<file path="src/rtl/ccu_pkg.sv">
// Shared CCU types for the snoop response collector.
package ccu_pkg;

    localparam int CR_RESP_WIDTH  = 5;
    localparam int AC_SNOOP_WIDTH = 4;

    typedef struct packed {
        logic was_unique;
        logic is_shared;
        logic pass_dirty;
        logic error;
        logic data_transfer;
    } cr_resp_t;

    typedef enum logic [1:0] {
        IDLE,
        SNOOP,
        RESP
    } collector_state_e;

endpackage

</file>
<file path="src/rtl/ccu_snoop_port_ctrl.sv">
// Per-port AC/CR sequencing: one AC handshake, then one CR handshake.
module ccu_snoop_port_ctrl (
    input  logic clk,
    input  logic rst,
    input  logic clear,
    input  logic active,
    input  logic mask,
    input  logic ac_ready,
    input  logic cr_valid,
    output logic ac_valid,
    output logic cr_ready,
    output logic done
);

    logic ac_sent;
    logic cr_got;

    always_ff @(posedge clk) begin
        if (rst || clear) begin
            ac_sent <= 1'b0;
            cr_got  <= 1'b0;
        end else begin
            if (ac_valid && ac_ready) ac_sent <= 1'b1;
            if (cr_ready && cr_valid) cr_got  <= 1'b1;
        end
    end

    // CR is only readied once the AC handshake is already registered
    assign ac_valid = active & mask & ~ac_sent;
    assign cr_ready = active & mask & ac_sent & ~cr_got;
    assign done     = cr_got | (cr_ready & cr_valid);

endmodule

</file>
<file path="src/rtl/ccu_snoop_resp_collector.sv">
// Fans one snoop out on AC and OR-reduces the CR responses into one result.
// Optional counters enabled by CCU_SNOOP_RESP_STATS_EN.
module ccu_snoop_resp_collector
    import ccu_pkg::*;
#(
    parameter int NoSnoopPorts = 4,
    parameter int AcAddrWidth  = 64,
    parameter int AcSnoopWidth = AC_SNOOP_WIDTH,
    parameter int CrRespWidth  = CR_RESP_WIDTH
) (
    input  logic                                clk_i,
    input  logic                                rst_i,
    input  logic                                req_valid_i,
    output logic                                req_ready_o,
    input  logic [AcAddrWidth-1:0]              req_addr_i,
    input  logic [AcSnoopWidth-1:0]             req_snoop_i,
    input  logic [NoSnoopPorts-1:0]             req_mask_i,
    output logic [NoSnoopPorts-1:0]             snp_ac_valid_o,
    input  logic [NoSnoopPorts-1:0]             snp_ac_ready_i,
    output logic [AcAddrWidth-1:0]              snp_ac_addr_o,
    output logic [AcSnoopWidth-1:0]             snp_ac_snoop_o,
    input  logic [NoSnoopPorts-1:0]             snp_cr_valid_i,
    output logic [NoSnoopPorts-1:0]             snp_cr_ready_o,
    input  logic [NoSnoopPorts*CrRespWidth-1:0] snp_cr_resp_i,
    output logic                                res_valid_o,
    input  logic                                res_ready_i,
    output logic [CrRespWidth-1:0]              res_resp_o,
    output logic [NoSnoopPorts-1:0]             res_data_mask_o,
    output logic [31:0]                         stat_snoops_o,
    output logic [31:0]                         stat_data_hits_o,
    output logic [15:0]                         stat_max_lat_o
);

    collector_state_e state_q, state_d;
    logic [AcAddrWidth-1:0]  addr_q;
    logic [AcSnoopWidth-1:0] snoop_q;
    logic [NoSnoopPorts-1:0] mask_q, dmask_q, dmask_d, done, cr_hs;
    cr_resp_t                acc_q, acc_d;
    logic                    accept, active, res_hs;

    assign req_ready_o = (state_q == IDLE) & ~rst_i;
    assign res_valid_o = (state_q == RESP) & ~rst_i;
    assign active      = (state_q == SNOOP) & ~rst_i;
    assign accept      = req_valid_i & req_ready_o;
    assign res_hs      = res_valid_o & res_ready_i;
    assign cr_hs       = snp_cr_valid_i & snp_cr_ready_o;

    for (genvar k = 0; k < NoSnoopPorts; k++) begin : g_port
        ccu_snoop_port_ctrl u_port (
            .clk      (clk_i),
            .rst      (rst_i),
            .clear    (accept),
            .active   (active),
            .mask     (mask_q[k]),
            .ac_ready (snp_ac_ready_i[k]),
            .cr_valid (snp_cr_valid_i[k]),
            .ac_valid (snp_ac_valid_o[k]),
            .cr_ready (snp_cr_ready_o[k]),
            .done     (done[k])
        );
    end

    always_comb begin
        cr_resp_t r;
        r       = '0;
        acc_d   = acc_q;
        dmask_d = dmask_q;
        for (int k = 0; k < NoSnoopPorts; k++) begin
            r = snp_cr_resp_i[k*CR_RESP_WIDTH +: CR_RESP_WIDTH];
            if (cr_hs[k]) begin
                acc_d      = acc_d | r;
                dmask_d[k] = r.data_transfer;
            end
        end
    end

    always_comb begin
        state_d = state_q;
        unique case (state_q)
            IDLE:  if (accept) state_d = (req_mask_i == '0) ? RESP : SNOOP;
            SNOOP: if (done == mask_q) state_d = RESP;
            RESP:  if (res_ready_i) state_d = IDLE;
            default: state_d = IDLE;
        endcase
    end

    always_ff @(posedge clk_i) begin
        if (rst_i) begin
            state_q <= IDLE;
            addr_q  <= '0;
            snoop_q <= '0;
            mask_q  <= '0;
            acc_q   <= '0;
            dmask_q <= '0;
        end else begin
            state_q <= state_d;
            if (accept) begin
                addr_q  <= req_addr_i;
                snoop_q <= req_snoop_i;
                mask_q  <= req_mask_i;
                acc_q   <= '0;
                dmask_q <= '0;
            end else if (state_q == SNOOP) begin
                acc_q   <= acc_d;
                dmask_q <= dmask_d;
            end
        end
    end

    assign snp_ac_addr_o   = addr_q;
    assign snp_ac_snoop_o  = snoop_q;
    assign res_resp_o      = acc_q;
    assign res_data_mask_o = dmask_q;

`ifdef CCU_SNOOP_RESP_STATS_EN
    logic [31:0] snoops_q, hits_q;
    logic [15:0] lat_q, max_q;

    // lat_q is frozen in RESP, so it equals the accept-to-valid latency there
    always_ff @(posedge clk_i) begin
        if (rst_i) begin
            snoops_q <= '0;
            hits_q   <= '0;
            lat_q    <= '0;
            max_q    <= '0;
        end else begin
            if (accept) lat_q <= 16'd1;
            else if (state_q == SNOOP && lat_q != 16'hFFFF) lat_q <= lat_q + 16'd1;
            if (state_q == RESP && lat_q > max_q) max_q <= lat_q;
            if (res_hs) begin
                snoops_q <= snoops_q + 32'd1;
                if (acc_q.data_transfer) hits_q <= hits_q + 32'd1;
            end
        end
    end

    assign stat_snoops_o    = snoops_q;
    assign stat_data_hits_o = hits_q;
    assign stat_max_lat_o   = max_q;
`else
    assign stat_snoops_o    = '0;
    assign stat_data_hits_o = '0;
    assign stat_max_lat_o   = '0;
`endif

endmodule
</file>
<file path="config.mk">
export PLATFORM = ihp-sg13g2
export DESIGN_NAME = ccu_snoop_resp_collector
export DESIGN_NICKNAME = d
export VERILOG_FILES = /design/src/rtl/ccu_pkg.sv /design/src/rtl/ccu_snoop_port_ctrl.sv /design/src/rtl/ccu_snoop_resp_collector.sv
export SDC_FILE = /design/constraint.sdc
export NUM_CORES = 1
export LEC_CHECK = 0
export ABC_AREA = 1
export BUFFER_PORTS_ARGS = -buffer_cell sg13g2_buf_2
export CORE_MARGIN = 24
export CORE_UTILIZATION = 49
export CTS_CLUSTER_SIZE = 7
export DETAILED_ROUTE_END_ITERATION = 10
export GPL_TIMING_DRIVEN = 0
export PLACE_DENSITY = 0.88
export SYNTH_ARGS = -nofsm -noshare
export SYNTH_HDL_FRONTEND = slang
export SYNTH_SLANG_ARGS = --single-unit
</file>
<file path="constraint.sdc">
create_clock -name clk_i -period 1.8 [get_ports clk_i]
set_input_delay 0.36 -clock clk_i [delete_from_list [all_inputs] [get_ports clk_i]]
set_output_delay 0.36 -clock clk_i [all_outputs]
set_load 0.02 [all_outputs]
</file>
<file path="ihp-sg13g2_excerpts/config.mk">
# Some lines of ihp-sg13g2/config.mk
# A value set with ?= is a default, which the design's own settings replace.
export DONT_USE_CELLS += \
sg13g2_lgcp_1 \
sg13g2_sighold \
sg13g2_slgcp_1 \
sg13g2_dfrbp_2
export MIN_ROUTING_LAYER    ?= Metal2
export MAX_ROUTING_LAYER    ?= Metal5
</file>
<file path="ihp-sg13g2_excerpts/tech.lef">
# Some lines of ihp-sg13g2/lef/sg13g2_tech.lef
LAYER Metal1
  TYPE ROUTING ;
  DIRECTION HORIZONTAL ;
  PITCH 0.42 ;
  WIDTH 0.16 ;
END Metal1
LAYER Metal2
  TYPE ROUTING ;
  DIRECTION VERTICAL ;
  PITCH 0.48 ;
  WIDTH 0.20 ;
END Metal2
LAYER Metal3
  TYPE ROUTING ;
  DIRECTION HORIZONTAL ;
  PITCH 0.42 ;
  WIDTH 0.20 ;
END Metal3
LAYER Metal4
  TYPE ROUTING ;
  DIRECTION VERTICAL ;
  PITCH 0.48 ;
  WIDTH 0.20 ;
END Metal4
LAYER Metal5
  TYPE ROUTING ;
  DIRECTION HORIZONTAL ;
  PITCH 0.42 ;
  WIDTH 0.20 ;
END Metal5
# Some lines of ihp-sg13g2/lef/sg13g2_stdcell.lef
SITE CoreSite
  CLASS CORE ;
  SIZE 0.48 BY 3.78 ;
END CoreSite
</file>
<file path="ihp-sg13g2_excerpts/setRC.tcl">
# Some lines of ihp-sg13g2/setRC.tcl
# Resistance in kohm and capacitance in pF, per um of wire. Final timing uses extracted values instead.
set_layer_rc -layer Metal2 -resistance 2.53519E-03 -capacitance 1.69121E-04
set_layer_rc -layer Metal3 -resistance 1.54329E-03 -capacitance 1.82832E-04
set_layer_rc -layer Metal4 -resistance 6.31424E-04 -capacitance 1.66454E-04
set_layer_rc -layer Metal5 -resistance 6.84051E-04 -capacitance 8.57431E-05
set_wire_rc -signal -resistance 2.07259E-03 -capacitance 1.73072E-04
set_wire_rc -clock -resistance 2.48603E-03 -capacitance 1.44812E-04
</file>
<file path="ihp-sg13g2_excerpts/cells.lib">
/* Excerpt of the cell library that the flow read, with its values unchanged. It holds, for a
   selection of cell families, the type with the most total area after synthesis of run 1. It also
   covers part of the worst setup path after layout of run 1. Delay tables are given for some arcs
   of that path, cut to the rows and columns near its slews and loads. The other tables are samples,
   cut to their first index points. Everything else is left out. */
/* ihp-sg13g2/lib/sg13g2_stdcell_typ_1p20V_25C.lib */
library (sg13g2_stdcell_typ_1p20V_25C) {
  delay_model : table_lookup;
  capacitive_load_unit (1,pf);
  leakage_power_unit : "1pW";
  time_unit : "1ns";
  voltage_unit : "1V";
  input_threshold_pct_fall : 50;
  input_threshold_pct_rise : 50;
  nom_temperature : 25;
  nom_voltage : 1.2;
  output_threshold_pct_fall : 50;
  output_threshold_pct_rise : 50;
  slew_lower_threshold_pct_fall : 20;
  slew_lower_threshold_pct_rise : 20;
  slew_upper_threshold_pct_fall : 80;
  slew_upper_threshold_pct_rise : 80;
  operating_conditions (sg13g2_stdcell_typ_1p20V_25C) {
    process : 1;
    temperature : 25;
    voltage : 1.2;
  }
  power_lut_template (POWER_7x7ds1) {
    variable_1 : input_transition_time;
    variable_2 : total_output_net_capacitance;
  }
  lu_table_template (TIMING_DELAY_7x7ds1) {
    variable_1 : input_net_transition;
    variable_2 : total_output_net_capacitance;
  }
  power_lut_template (passive_POWER_7x1ds1) {
    variable_1 : input_transition_time;
  }
  cell (sg13g2_buf_1) {
    area : 7.2576;
    cell_leakage_power : 110.317;
    pin (X) {
      direction : "output";
      function : "A";
      timing () {
        related_pin : "A";
        timing_sense : positive_unate;
        timing_type : combinational;
        cell_rise (TIMING_DELAY_7x7ds1) {
          index_1 ("0.0186, 0.0966");
          index_2 ("0.001, 0.0234, 0.039");
          values ( \
            "0.0497009, 0.115315, 0.158891", \
            "0.0829743, 0.149228, 0.192875" \
          );
        }
      }
      internal_power () {
        related_pin : "A";
        rise_power (POWER_7x7ds1) {
          index_1 ("0.0186, 0.0966, 0.174");
          index_2 ("0.001, 0.0234, 0.039");
          values ( \
            "0.00571442, 0.00612442, 0.00611389", \
            "0.00544305, 0.00577911, 0.00585591", \
            "0.00548104, 0.00572757, 0.00573619" \
          );
        }
      }
    }
    pin (A) {
      direction : "input";
      capacitance : 0.00226339;
      rise_capacitance : 0.00229273;
      fall_capacitance : 0.00223405;
    }
  }
  cell (sg13g2_dfrbpq_1) {
    area : 48.9888;
    cell_leakage_power : 510.516;
    pin (Q) {
      direction : "output";
      function : "IQ";
      timing () {
        related_pin : "CLK";
        timing_sense : non_unate;
        timing_type : rising_edge;
        cell_rise (TIMING_DELAY_7x7ds1) {
          index_1 ("0.0186, 0.0966");
          index_2 ("0.001, 0.0234, 0.039");
          values ( \
            "0.156312, 0.221556, 0.264872", \
            "0.193883, 0.259702, 0.303134" \
          );
        }
      }
    }
    pin (CLK) {
      direction : "input";
      capacitance : 0.00276968;
      rise_capacitance : 0.00296935;
      fall_capacitance : 0.00253673;
      internal_power () {
        rise_power (passive_POWER_7x1ds1) {
          index_1 ("0.0186, 0.0966, 0.174");
          values ( \
            "0.0110468, 0.0106605, 0.0106869" \
          );
        }
      }
    }
    pin (D) {
      direction : "input";
      capacitance : 0.00141962;
      rise_capacitance : 0.00140953;
      fall_capacitance : 0.00142972;
    }
    pin (RESET_B) {
      direction : "input";
      capacitance : 0.00508666;
      rise_capacitance : 0.00509659;
      fall_capacitance : 0.00507838;
    }
    ff (IQ,IQN) {
      clear : "RESET_B'";
      clocked_on : "CLK";
      next_state : "D";
    }
  }
  cell (sg13g2_inv_4) {
    area : 10.8864;
    pin (Y) {
      direction : "output";
      function : "!(A)";
      timing () {
        related_pin : "A";
        timing_sense : negative_unate;
        timing_type : combinational;
        cell_fall (TIMING_DELAY_7x7ds1) {
          index_1 ("0.0186, 0.0966, 0.174");
          index_2 ("0.001, 0.0936, 0.156");
          values ( \
            "0.0162646, 0.0721143, 0.106943", \
            "0.0319803, 0.117677, 0.155566", \
            "0.0399339, 0.151627, 0.196367" \
          );
        }
      }
    }
    pin (A) {
      direction : "input";
      capacitance : 0.0112211;
      rise_capacitance : 0.0114223;
      fall_capacitance : 0.0110198;
    }
  }
  cell (sg13g2_nand2_1) {
    area : 7.2576;
    cell_leakage_power : 81.2456;
    pin (Y) {
      direction : "output";
      function : "!(A*B)";
      timing () {
        related_pin : "A";
        timing_sense : negative_unate;
        timing_type : combinational;
        cell_fall (TIMING_DELAY_7x7ds1) {
          index_1 ("0.174, 0.3294");
          index_2 ("0.001, 0.0234");
          values ( \
            "0.0657727, 0.201198", \
            "0.083334, 0.257155" \
          );
        }
      }
    }
    pin (A) {
      direction : "input";
      capacitance : 0.00288593;
      rise_capacitance : 0.00292764;
      fall_capacitance : 0.00284422;
    }
    pin (B) {
      direction : "input";
      capacitance : 0.00297812;
      rise_capacitance : 0.00309603;
      fall_capacitance : 0.0028602;
    }
  }
  cell (sg13g2_nor2_1) {
    area : 7.2576;
    pin (Y) {
      direction : "output";
      function : "!(A+B)";
      timing () {
        related_pin : "B";
        timing_sense : negative_unate;
        timing_type : combinational;
        cell_rise (TIMING_DELAY_7x7ds1) {
          index_1 ("0.0186, 0.0966, 0.174");
          index_2 ("0.001, 0.0234");
          values ( \
            "0.0354437, 0.167884", \
            "0.0583183, 0.203188", \
            "0.0706742, 0.236449" \
          );
        }
      }
    }
    pin (A) {
      direction : "input";
      capacitance : 0.00304068;
      rise_capacitance : 0.00301218;
      fall_capacitance : 0.00306918;
    }
    pin (B) {
      direction : "input";
      capacitance : 0.00291906;
      rise_capacitance : 0.00299277;
      fall_capacitance : 0.00284534;
    }
  }
  cell (sg13g2_o21ai_1) {
    area : 9.072;
    cell_leakage_power : 126.64;
    pin (Y) {
      direction : "output";
      function : "!((A1+A2)*B1)";
    }
    pin (A1) {
      direction : "input";
      capacitance : 0.00337155;
      rise_capacitance : 0.00346418;
      fall_capacitance : 0.00327892;
    }
    pin (A2) {
      direction : "input";
      capacitance : 0.0033406;
      rise_capacitance : 0.00352754;
      fall_capacitance : 0.00315366;
    }
    pin (B1) {
      direction : "input";
      capacitance : 0.00320963;
      rise_capacitance : 0.00329962;
      fall_capacitance : 0.00311964;
    }
  }
}
</file>
Cells and area after synthesis of run 1, for the excerpt's cell types
- instances and area (library cell ; number ; area of all instances (µm²)):
    dfrbpq_1 ; 91 ; 4458.0
    buf_1 ; 102 ; 740.3
    o21ai_1 ; 74 ; 671.3
    nand2_1 ; 92 ; 667.7
    nor2_1 ; 14 ; 101.6
    inv_4 ; 1 ; 10.9
    types not in the excerpt (23) ; 147 ; 1101.2
    all cells ; 521 ; 7751.0

Slew, load and delay along the final worst setup path of run 1
Loads are pin plus wire capacitance. Wire resistance can move a delay away from a plain table lookup.
- path type: register -> output
- clock arrival at the launching flip-flop: 0.3286 ns
- arcs (library cell ; timing arc ; edge in and out ; wire delay to the input (ns) ; input transition (ns) ; output load (pF) ; cell delay (ns)):
    dfrbpq_1 ; CLK->Q ; rise->rise ; 0.0000 ; 0.0343 ; 0.0246 ; 0.2324
    inv_4 ; A->Y ; rise->fall ; 0.0004 ; 0.1059 ; 0.0131 ; 0.0445
    nor3_2 ; C->Y ; fall->rise ; 0.0001 ; 0.0296 ; 0.0404 ; 0.2280
    nand2_1 ; A->Y ; rise->fall ; 0.0005 ; 0.2780 ; 0.0079 ; 0.1269
    nor2_1 ; B->Y ; fall->rise ; 0.0001 ; 0.0958 ; 0.0074 ; 0.0996
    buf_1 ; A->X ; rise->rise ; 0.0001 ; 0.0882 ; 0.0037 ; 0.0873
    buf_2 ; A->X ; rise->rise ; 0.0000 ; 0.0274 ; 0.0295 ; 0.1036
- arrival time: 1.2529 ns
- data required time: 1.4400 ns
- path slack: 0.1871 ns

==> metrics.log, run 1 <==
INFO  metric num_rows = 32
INFO  metric crit-reg2reg-launch = state_q[0]$_SDFFE_PP0P_
INFO  metric worst_skew_pair.late_latency = 330 ps
INFO  metric period_needed = 1610 ps
INFO  metric design.portCount = 271
INFO  metric grt_pass1_wl = 31.2 mm
INFO  metric power_switching_share = 20.2%
INFO  metric drt-vias-per-instance = 4.31
INFO  metric power.share.clock = 24.3%
INFO  metric crit_start = state_q[0]$_SDFFE_PP0P_
INFO  metric yosys_warnings = 1
INFO  metric number_of_gates_resized_after_cts = 0
INFO  metric max-clock-path-buffers = 2
INFO  metric ys_types = 29
INFO  metric setup_viol = 0
INFO  metric fanout_violations = 1
INFO  metric criticalPathCategory = flop to primary output
INFO  metric yosys.area.top_type = sg13g2_dfrbpq_1
INFO  metric core-area = 15200 um^2
INFO  metric final_weighted_congestion_in_routability_driven_placement = 0.601
INFO  metric setup_tns = 0 ps
INFO  metric track_usage = 9.46%
INFO  metric synth_cells = 521
INFO  metric die_w = 174 um
INFO  metric drive_above_1_share = 24.3%
INFO  metric depth_of_the_cts_h_tree = 4
INFO  metric internal_power = 3860 uW
INFO  metric min_period_over_period = 89.6%
INFO  metric clock-sinks = 91
INFO  metric power_density = 430 nW/um^2
INFO  metric n_antenna_cell = 0
INFO  metric topRoutingLayerUsed = Metal4
INFO  metric worst_slew_pin_slew = 278 ps
INFO  metric antenna_found_initial = 0
INFO  metric dominant_register_cell_in_the_synthesized_netlist = sg13g2_dfrbpq_1
INFO  metric route.final.wire_length = 21.8 mm
INFO  metric max-vdd-ir-drop = 10.1 mV
INFO  metric tritoncts = done
INFO  metric num_vias = 3964
INFO  metric crit_arrival = 1250 ps
INFO  metric synth_area = 7750 um^2
INFO  metric cts.clk_slew.worst_paths = 40 ps
INFO  metric wirelength_metal2 = 12.8 mm
INFO  metric cp-start-kind = flop
INFO  metric synth-seq-cells = 91
INFO  metric wl_per_cell = 23.8 um
INFO  metric cp_max_fo = 7
INFO  metric post_dp_hpwl = 18.7 mm
INFO  metric max-cap-violations = 0
INFO  metric failing_checks = fanout limit
INFO  metric synth.yosys.seq_area_share = 57.5%
INFO  metric initial_utilization = 51.0%
INFO  metric drtAntennaViolNets = 0
INFO  metric grt_setup_unrepaired = no
INFO  metric detail_route.drc_violations = 0
INFO  metric timing.final.hold_violations = 0
INFO  metric yosysTopAreaCellShare = 57.5%
INFO  metric pwr-share-seq = 62.0%
INFO  metric flow.area_growth_from_synthesis = 45.1%
INFO  metric grt.overflow.total = 0
INFO  metric final_nets = 1020
INFO  metric chipHeight = 174 um
INFO  metric vias_in_the_first_global_route = 4079
INFO  metric crit_required = 1440 ps
INFO  metric timing.hold.worst.class = primary input to flop
INFO  metric wl_metal4 = 517 um
INFO  metric wl_metal3 = 8.55 mm
INFO  metric total_switching_power = 973 uW
INFO  metric drv_slew = 0
INFO  metric nWellTaps = 0
INFO  metric fp.dieArea = 30200 um^2
INFO  metric cts_setup_buffers = 0
INFO  metric synthTopCellsByArea = sg13g2_dfrbpq_1 58%, sg13g2_buf_1 9.6%, sg13g2_o21ai_1 8.7%
INFO  metric drt_pass1_iterations = 4
INFO  metric clock-skew-final = 2.48 ps
INFO  metric post_cts_hold_buffer_count = 0
INFO  metric pin_count_of_the_biggest_net_entering_global_routing = 17
INFO  metric achievable-frequency = 0.620 GHz
INFO  metric numCtsBuffers = 17
INFO  metric whs = 189 ps
INFO  metric comb_power_share = 13.7%
INFO  metric cellLeakagePower = 0.302 uW
INFO  metric run_status = finished with violations
INFO  metric port_buffers = 190
INFO  metric postSynthAreaPerCell = 14.9 um^2
INFO  metric max_transition_margin = 88.9%
INFO  metric clock_root_cell = sg13g2_buf_4
INFO  metric total_power_consumption_of_the_routed_design = 4830 uW
INFO  metric hold_path_startpoint = req_addr_i[30]
INFO  metric setup.worst_path.end_class = primary output
INFO  metric detailedRoute.firstIterationViolations = 157
sequential cells by signal, indices dropped and copies added, names as in the netlist:
register,count
mask_q,4
snp_ac_addr_o,64
res_resp_o,5
g_port.u_port.ac_sent,4
state_q,2
snp_ac_snoop_o,4
g_port.u_port.cr_got,4
res_data_mask_o,4
worst paths after layout:
| path | end | cells past startpoint | slack, ps |
|---|---|---|---|
| max | snp_ac_valid_o[0] | 6 | 190 |
| min | snp_ac_addr_o[30]$_SDFFE_PP0P_ | 3 | 190 |
| max reg2reg | res_resp_o[3]$_SDFFE_PP0P_ | 11 | 300 |
| min reg2reg | snp_ac_addr_o[9]$_SDFFE_PP0P_ | 2 | 290 |
per-stage QoR:
stage	util (%)	instances	area, um^2	setup slack, ps
global placement	70.3	880	10700	186
floorplan	-	690	8980	572
finish	73.9	919	11200	187
CTS	73.9	919	11200	165
detailed placement	71.2	897	10800	179
global route	73.9	919	11200	54.7
power by group through the flow:
stage / registers (uW) / clock network (uW) / logic [uW]
detailed placement: 3020 / 0 / 641
global placement: 3010 / 0 / 616
floorplan: 3100 / 0 / 285
finish: 2990 / 1170 / 662
global route: 3000 / 1270 / 729
CTS: 2990 / 1200 / 645
worst max-delay path, cell delays in order, from the launching register on:
cell             delay (ps)
sg13g2_dfrbpq_1         230
sg13g2_inv_4             40
sg13g2_nor3_2           230
sg13g2_nand2_1          130
sg13g2_nor2_1           100
sg13g2_buf_1             90
sg13g2_buf_2            100
cells by family after synthesis:
logic type,count (synthesis),share of synthesized area [%]
compound gates,103,12.6
xor+xnor,1,0.187
buf+inv,193,16.2
flops,91,57.5
other cells,2,0.187
simple gates,131,13.3
synth_stat cells, types with 3 or more instances:
cell and n:
sg13g2_nand2_1 92, sg13g2_nand2_2 6, sg13g2_buf_2 3, sg13g2_a21oi_1 18, sg13g2_a22oi_1 4, sg13g2_nand4_1 3, sg13g2_nor2_1 14, sg13g2_buf_1 102
sg13g2_o21ai_1 74, sg13g2_dfrbpq_1 91, sg13g2_nor2b_1 4, sg13g2_a221oi_1 5, sg13g2_inv_1 86
routing by layer:
metal / up-vias / GRT usage, %
Metal1: 2222 / -
Metal2: 1671 / 25.7
Metal3: 71 / 13.5
Metal4: 0 / 0.0875
Metal5: - / 0
layout by cell type, fill, tap and decap left out, drive strengths merged, types with 2 or more instances in the layout:
master,synthesis,final
buf,105,329
tiehi,1,91
tielo,1,80
and2,2,2
nor2b,5,5
inv,88,93
nor3,2,2
nand4,3,3
nand2,98,98
nor2,15,15
o21ai,74,74
a22oi,4,4
a21oi,20,20
nand3,2,2
a221oi,5,5
dfrbpq,91,91
area by class of cell:
cell class | instances | area, um^2
tie | 171 | 1240
timing repair buffer | 207 | 1850
buffer | 105 | 767
sequential | 91 | 4460
fill | 783 | 3970
multi-input combinational | 235 | 2020
clock buffer | 17 | 392
inverter | 88 | 486
clock inverter | 5 | 27.2
No activity file was read; power rests on OpenSTA's default activity.
==> run 2, diff against run 1 <==
--- a/config.mk
+++ b/config.mk
@@ -7,12 +7,14 @@
 export LEC_CHECK = 0
 export ABC_AREA = 1
 export BUFFER_PORTS_ARGS = -buffer_cell sg13g2_buf_2
+export CELL_PAD_IN_SITES_DETAIL_PLACEMENT = 1
+export CELL_PAD_IN_SITES_GLOBAL_PLACEMENT = 2
 export CORE_MARGIN = 24
-export CORE_UTILIZATION = 49
+export CORE_UTILIZATION = 28
 export CTS_CLUSTER_SIZE = 7
 export DETAILED_ROUTE_END_ITERATION = 10
 export GPL_TIMING_DRIVEN = 0
-export PLACE_DENSITY = 0.88
+export PLACE_DENSITY = 0.87
 export SYNTH_ARGS = -nofsm -noshare
 export SYNTH_HDL_FRONTEND = slang
 export SYNTH_SLANG_ARGS = --single-unit
==> metrics.log, run 2 (synthesized netlist as in run 1, its figures left out) <==
INFO  metric run_status = finished with violations (unchanged)
INFO  metric failing_checks = fanout limit (unchanged)
INFO  metric wl_metal3 = 10.2 mm (was 8.55 mm)
INFO  metric initial_utilization = 28.7% (was 51.0%)
INFO  metric total_switching_power = 1100 uW (was 973 uW)
INFO  metric vias_in_the_first_global_route = 4361 (was 4079)
INFO  metric numCtsBuffers = 17 (unchanged)
INFO  metric port_buffers = 190 (unchanged)
INFO  metric wirelength_metal2 = 13.2 mm (was 12.8 mm)
INFO  metric crit-reg2reg-launch = state_q[0]$_SDFFE_PP0P_ (unchanged)
INFO  metric worstSetupEndpoint = snp_ac_valid_o[0] (unchanged)
INFO  metric r2r-end = res_data_mask_o[1]$_SDFFE_PP0P_ (was res_resp_o[3]$_SDFFE_PP0P_)
INFO  metric detailedRoute.firstIterationViolations = 109 (was 157)
INFO  metric fp.dieArea = 46000 um^2 (was 30200 um^2)
INFO  metric max-vdd-ir-drop = 5.64 mV (was 10.1 mV)
INFO  metric track_usage = 6.86% (was 9.46%)
INFO  metric criticalPathCategory = flop to primary output (unchanged)
INFO  metric drt_pass1_iterations = 4 (unchanged)
INFO  metric final_util = 43.0% (was 73.9%)
INFO  metric grt_setup_unrepaired = no (unchanged)
INFO  metric grt_pass1_wl = 33.5 mm (was 31.2 mm)
INFO  metric final_weighted_congestion_in_routability_driven_placement = 0.557 (was 0.601)
INFO  metric num_vias = 3937 (was 3964)
INFO  metric drt-vias-per-instance = 4.28 (was 4.31)
INFO  metric pin_count_of_the_biggest_net_entering_global_routing = 17 (unchanged)
INFO  metric clock-sinks = 91 (unchanged)
INFO  metric die_w = 214 um (was 174 um)
INFO  metric power.share.clock = 34.9% (was 24.3%)
INFO  metric setup.worst_path.end_class = primary output (unchanged)
INFO  metric power_switching_share = 19.6% (was 20.2%)
INFO  metric clock-skew-final = 6.97 ps (was 2.48 ps)
INFO  metric antenna_found_initial = 0 (unchanged)
INFO  metric crit_start = state_q[0]$_SDFFE_PP0P_ (unchanged)
INFO  metric layout_common_cells = 194 x sg13g2_buf_2, 118 x sg13g2_buf_1, 92 x sg13g2_nand2_1 (was 193 x sg13g2_buf_2, 119 x sg13g2_buf_1, 92 x sg13g2_nand2_1)
INFO  metric cellLeakagePower = 0.923 uW (was 0.302 uW)
INFO  metric chipHeight = 214 um (was 174 um)
INFO  metric timing.hold.worst.class = primary input to flop (unchanged)
INFO  metric clock_root_cell = sg13g2_buf_8 (was sg13g2_buf_4)
INFO  metric worst_skew_pair.late_latency = 300 ps (was 330 ps)
INFO  metric setup.reg_to_reg.worst_slack = 320 ps (was 300 ps)
INFO  metric drtAntennaViolNets = 0 (unchanged)
INFO  metric max_transition_margin = 87.8% (was 88.9%)
INFO  metric cts.clk_slew.worst_paths = 30 ps (was 40 ps)
INFO  metric design.portCount = 271 (unchanged)
INFO  metric crit_arrival = 1240 ps (was 1250 ps)
INFO  metric final_critical_path_setup_slack = 204 ps (was 187 ps)
INFO  metric crit_required = 1440 ps (about the same)
INFO  metric worst_slew_pin_slew = 307 ps (was 278 ps)
INFO  metric core-area = 27000 um^2 (was 15200 um^2)
INFO  metric cp_max_fo = 7 (unchanged)
INFO  metric grt.overflow.total = 0 (unchanged)
INFO  metric topRoutingLayerUsed = Metal4 (unchanged)
INFO  metric largest_register_ff_count = 64 (unchanged)
INFO  metric route.final.wire_length = 23.7 mm (was 21.8 mm)
INFO  metric final.fill_count = 2049 (was 783)
INFO  metric drv_slew = 0 (unchanged)
INFO  metric comb_power_share = 11.8% (was 13.7%)
INFO  metric most_common_cell_after_layout_fill_and_taps_aside = sg13g2_buf_2 (unchanged)
INFO  metric depth_of_the_cts_h_tree = 4 (unchanged)
INFO  metric drive_above_1_share = 24.4% (was 24.3%)
INFO  metric timing.final.hold_violations = 0 (unchanged)
INFO  metric period_needed = 1600 ps (was 1610 ps)
INFO  metric min_period_over_period = 88.7% (was 89.6%)
INFO  metric tritoncts = done (unchanged)
INFO  metric post_dp_hpwl = 20.5 mm (was 18.7 mm)
INFO  metric max-cap-violations = 0 (unchanged)
INFO  metric final_nets = 1020 (unchanged)
INFO  metric fanout_violations = 1 (unchanged)
INFO  metric pwr-share-seq = 53.3% (was 62.0%)
INFO  metric setup_tns = 0 ps (unchanged)
INFO  metric internal_power = 4520 uW (was 3860 uW)
INFO  metric post-place-ws = 56.8 ps (was 179 ps)
INFO  metric power_density = 485 nW/um^2 (was 430 nW/um^2)
INFO  metric detail_route.drc_violations = 0 (unchanged)
INFO  metric achievable-frequency = 0.627 GHz (was 0.620 GHz)
INFO  metric nWellTaps = 0 (unchanged)
INFO  metric worstRegToRegCells = 11 (unchanged)
INFO  metric wl_per_cell = 25.8 um (was 23.8 um)
INFO  metric n_antenna_cell = 0 (unchanged)
INFO  metric wl_metal4 = 308 um (was 517 um)
INFO  metric setup_viol = 0 (unchanged)
INFO  metric max-clock-path-buffers = 2 (unchanged)
INFO  metric num_rows = 43 (was 32)
INFO  metric cp-start-kind = flop (unchanged)
INFO  metric flow.area_growth_from_synthesis = 49.7% (was 45.1%)
run 2: cell types whose count changed in the layout (fill, tap and decap cells not counted):
cell           change
sg13g2_buf_2       +1
sg13g2_buf_16     +16
sg13g2_buf_8      -15
sg13g2_buf_4       -1
sg13g2_buf_1       -1
run 2: through the flow:
stage / hold slack (ps) / area (um^2) / power [uW] / std cells
floorplan: 289 / 8980 / 3380 / 690
global placement: 287 / 10700 / 3650 / 880
detailed placement: 288 / 10800 / 3680 / 897
CTS: 200 / 11600 / 5680 / 919
global route: 181 / 11600 / 5850 / 919
finish: 219 / 11600 / 5630 / 919
run 2: power by group through the flow:
stage	clock (uW)	sequential (uW)	combinational (uW)
2_1_floorplan	0	3100	285
3_3_place_gp	0	3020	632
3_5_place_dp	0	3020	656
4_1_cts	2020	3000	659
5_1_grt	2100	3010	741
6_report	1970	3000	663
run 2: worst min path at each step:
stage,startpoint,endpoint,slack (ps),cells past startpoint
after global routing,req_addr_i[11],snp_ac_addr_o[11]$_SDFFE_PP0P_,180,3
after CTS,req_addr_i[48],snp_ac_addr_o[48]$_SDFFE_PP0P_,200,3
final,req_addr_i[19],snp_ac_addr_o[19]$_SDFFE_PP0P_,220,3
after global placement,snp_ac_addr_o[53]$_SDFFE_PP0P_,snp_ac_addr_o[53]$_SDFFE_PP0P_,290,2
after detailed placement,snp_ac_addr_o[35]$_SDFFE_PP0P_,snp_ac_addr_o[35]$_SDFFE_PP0P_,290,2
after floorplan,g_port[0].u_port.ac_sent$_SDFFE_PP0P_,g_port[0].u_port.ac_sent$_SDFFE_PP0P_,290,2
run 2: layout make-up:
class | instances | area [um^2] | share of cell area (%)
plain buffers | 105 | 767 | 6.61
clock buffers | 17 | 749 | 6.46
clock inverters | 5 | 27.2 | 0.235
inverters | 88 | 486 | 4.19
multi-input cells | 235 | 2020 | 17.5
flip-flops and latches | 91 | 4460 | 38.4
tie cells | 171 | 1240 | 10.7
repair buffers | 207 | 1850 | 15.9
run 2: metal layers:
| metal | vias to the layer above | track usage [%] |
|---|---|---|
| Metal1 | 2225 | - |
| Metal2 | 1685 | 17.1 |
| Metal3 | 27 | 10.8 |
| Metal4 | 0 | 0.232 |
| Metal5 | - | 0 |
run 2: critical path: stages (launching register included):
cell and delay (ps):
sg13g2_dfrbpq_1 230, sg13g2_inv_4 50, sg13g2_nor3_2 240, sg13g2_nand2_1 130, sg13g2_nor2_1 100, sg13g2_buf_1 90
sg13g2_buf_2 100
run 2: what timing repair did:
item | 4_1_cts | 5_1_grt
hold buffers | 0 | 0
endpoints found under the setup margin | 0 | 7
gates resized for setup | 0 | 1
endpoints found under the hold margin | 0 | 0
setup buffers | 0 | 0
==> run 3, diff against run 2 <==
--- a/config.mk
+++ b/config.mk
@@ -15,6 +15,7 @@
 export DETAILED_ROUTE_END_ITERATION = 10
 export GPL_TIMING_DRIVEN = 0
 export PLACE_DENSITY = 0.87
+export RECOVER_POWER = 25
 export SYNTH_ARGS = -nofsm -noshare
 export SYNTH_HDL_FRONTEND = slang
 export SYNTH_SLANG_ARGS = --single-unit
==> metrics.log, run 3 (synthesized netlist as in run 1, its figures left out) <==
INFO  metric run_status = finished with violations (unchanged)
INFO  metric failing_checks = fanout limit (unchanged)
INFO  metric worst_slew_pin_slew = 307 ps (about the same)
INFO  metric tritoncts = done (unchanged)
INFO  metric most_common_cell_after_layout_fill_and_taps_aside = sg13g2_buf_1 (was sg13g2_buf_2)
INFO  metric total_switching_power = 1100 uW (about the same)
INFO  metric timing.final.hold_violations = 0 (unchanged)
INFO  metric timing.hold.worst.class = primary input to flop (unchanged)
INFO  metric cts.clk_slew.worst_paths = 30 ps (about the same)
INFO  metric criticalPathCategory = flop to primary output (unchanged)
INFO  metric post_cts_hold_buffer_count = 0 (unchanged)
INFO  metric comb_power_share = 11.5% (was 11.8%)
INFO  metric min_period_over_period = 88.8% (was 88.7%)
INFO  metric depth_of_the_cts_h_tree = 4 (unchanged)
INFO  metric num_rows = 43 (unchanged)
INFO  metric drt_pass1_iterations = 4 (unchanged)
INFO  metric track_usage = 6.86% (unchanged)
INFO  metric vias_in_the_first_global_route = 4361 (unchanged)
INFO  metric layout_common_cells = 162 x sg13g2_buf_1, 150 x sg13g2_buf_2, 92 x sg13g2_nand2_1 (was 194 x sg13g2_buf_2, 118 x sg13g2_buf_1, 92 x sg13g2_nand2_1)
INFO  metric pwr-share-seq = 53.4% (was 53.3%)
INFO  metric final_cell_count_no_fill = 919 (unchanged)
INFO  metric max-clock-path-buffers = 2 (unchanged)
INFO  metric achievable-frequency = 0.626 GHz (was 0.627 GHz)
INFO  metric nWellTaps = 0 (unchanged)
INFO  metric max_transition_margin = 87.8% (about the same)
INFO  metric n_antenna_cell = 0 (unchanged)
INFO  metric chipHeight = 214 um (unchanged)
INFO  metric grt_setup_unrepaired = no (unchanged)
INFO  metric wl_metal4 = 245 um (was 308 um)
INFO  metric initial_utilization = 28.7% (unchanged)
INFO  metric flow.area_growth_from_synthesis = 48.7% (was 49.7%)
INFO  metric cellLeakagePower = 0.925 uW (was 0.923 uW)
INFO  metric clock_root_cell = sg13g2_buf_8 (unchanged)
INFO  metric setup_tns = 0 ps (unchanged)
INFO  metric drv_slew = 0 (unchanged)
INFO  metric die_w = 214 um (unchanged)
INFO  metric place_inst = 897 (unchanged)
INFO  metric clock-sinks = 91 (unchanged)
INFO  metric port_buffers = 190 (unchanged)
INFO  metric antenna_found_initial = 0 (unchanged)
INFO  metric power_density = 487 nW/um^2 (was 485 nW/um^2)
INFO  metric drive_above_1_share = 19.6% (was 24.4%)
INFO  metric route.final.wire_length = 23.7 mm (about the same)
INFO  metric post_dp_hpwl = 20.5 mm (unchanged)
INFO  metric largest_incremental_delay_on_the_critical_path = 240 ps (about the same)
INFO  metric setup_viol = 0 (unchanged)
INFO  metric detail_route.drc_violations = 0 (unchanged)
INFO  metric power_switching_share = 19.6% (about the same)
INFO  metric num_vias = 3928 (was 3937)
INFO  metric crit_slowest_cell = sg13g2_nor3_2 (unchanged)
INFO  metric whs = 218 ps (was 219 ps)
INFO  metric final_nets = 1020 (unchanged)
INFO  metric worst_skew_pair.late_latency = 300 ps (about the same)
INFO  metric drtAntennaViolNets = 0 (unchanged)
INFO  metric design.portCount = 271 (unchanged)
INFO  metric clock-skew-final = 7.12 ps (was 6.97 ps)
INFO  metric pin_count_of_the_biggest_net_entering_global_routing = 17 (unchanged)
INFO  metric detailedRoute.firstIterationViolations = 135 (was 109)
INFO  metric max-vdd-ir-drop = 5.60 mV (was 5.64 mV)
INFO  metric max-cap-violations = 0 (unchanged)
INFO  metric final_weighted_congestion_in_routability_driven_placement = 0.557 (unchanged)
INFO  metric largest_register_ff_count = 64 (unchanged)
INFO  metric wirelength_metal2 = 13.3 mm (was 13.2 mm)
INFO  metric fanout_violations = 1 (unchanged)
INFO  metric grt_pass1_wl = 33.5 mm (unchanged)
INFO  metric drt-vias-per-instance = 4.27 (was 4.28)
INFO  metric crit_required = 1440 ps (about the same)
INFO  metric core-area = 27000 um^2 (unchanged)
INFO  metric setup.worst_path.end_class = primary output (unchanged)
INFO  metric numCtsBuffers = 17 (unchanged)
INFO  metric wl_metal3 = 10.2 mm (about the same)
INFO  metric path_cells = inv_4 -> nor3_2 -> nand2_1 -> nor2_1 -> buf_1 -> buf_2 (unchanged)
INFO  metric power.share.clock = 35.1% (was 34.9%)
INFO  metric cp_max_fo = 7 (unchanged)
INFO  metric cp-start-kind = flop (unchanged)
INFO  metric fp.dieArea = 46000 um^2 (unchanged)
INFO  metric crit_arrival = 1240 ps (about the same)
INFO  metric internal_power = 4510 uW (was 4520 uW)
INFO  metric grt.overflow.total = 0 (unchanged)
INFO  metric wl_per_cell = 25.8 um (about the same)
INFO  metric period_needed = 1600 ps (about the same)
run 3: cell types whose count changed in the layout (fill, tap and decap cells not counted):
| cell | before | now |
|---|---|---|
| sg13g2_buf_2 | 194 | 150 |
| sg13g2_buf_1 | 118 | 162 |
run 3: worst paths after layout:
| kind | from | end | slack, ps | cells past startpoint |
|---|---|---|---|---|
| worst max-delay path | state_q[0]$_SDFFE_PP0P_ | snp_ac_valid_o[0] | 200 | 6 |
| worst min-delay path | req_addr_i[19] | snp_ac_addr_o[19]$_SDFFE_PP0P_ | 220 | 3 |
| worst max register to register | state_q[0]$_SDFFE_PP0P_ | res_data_mask_o[2]$_SDFFE_PP0P_ | 320 | 11 |
| worst min register to register | snp_ac_addr_o[48]$_SDFFE_PP0P_ | snp_ac_addr_o[48]$_SDFFE_PP0P_ | 290 | 2 |
run 3: power groups by stage:
stage	sequential (uW)	combinational, uW	clock, uW
2_1_floorplan	3100	285	0
3_3_place_gp	3020	632	0
3_5_place_dp	3020	656	0
4_1_cts	3000	659	2020
5_1_grt	3010	726	2100
6_report	2990	648	1970
run 3: through the flow:
step / total power (uW) / setup slack, ps / instance area [um^2] / util (%)
2_1_floorplan: 3380 / 572 / 8980 / -
3_3_place_gp: 3650 / 60.0 / 10700 / 39.6
3_5_place_dp: 3680 / 56.8 / 10800 / 40.1
4_1_cts: 5680 / 138 / 11600 / 43.0
5_1_grt: 5830 / 12.4 / 11500 / 42.7
6_report: 5610 / 202 / 11500 / 42.7
run 3: layout make-up:
cell class	instances	area [um^2]
Fill cell	2056	15500
Multi-Input combinational cell	235	2020
Inverter	88	486
Clock buffer	17	749
Sequential cell	91	4460
Buffer	105	767
Timing Repair Buffer	207	1770
Clock inverter	5	27.2
Tie cell	171	1240
run 3: timing repair:
action / 4_1_cts / 5_1_grt
setup buffers: 0 / 0
gates resized for setup: 0 / 1
endpoints found under the setup margin: 0 / 7
run 3: per-layer routing:
| metal | track usage, % | share of wire, % | vias to the layer above |
|---|---|---|---|
| Metal1 | - | - | 2226 |
| Metal4 | 0.232 | 1.0 | 0 |
| Metal5 | 0 | 0 | - |
| Metal2 | 17.1 | 56 | 1675 |
| Metal3 | 10.8 | 43 | 27 |
run 3: critical path, delay by kind of cell (launching register included):
kind	cells	cell delay (ps)
flops	1	230
simple gates	3	470
buf+inv	3	240
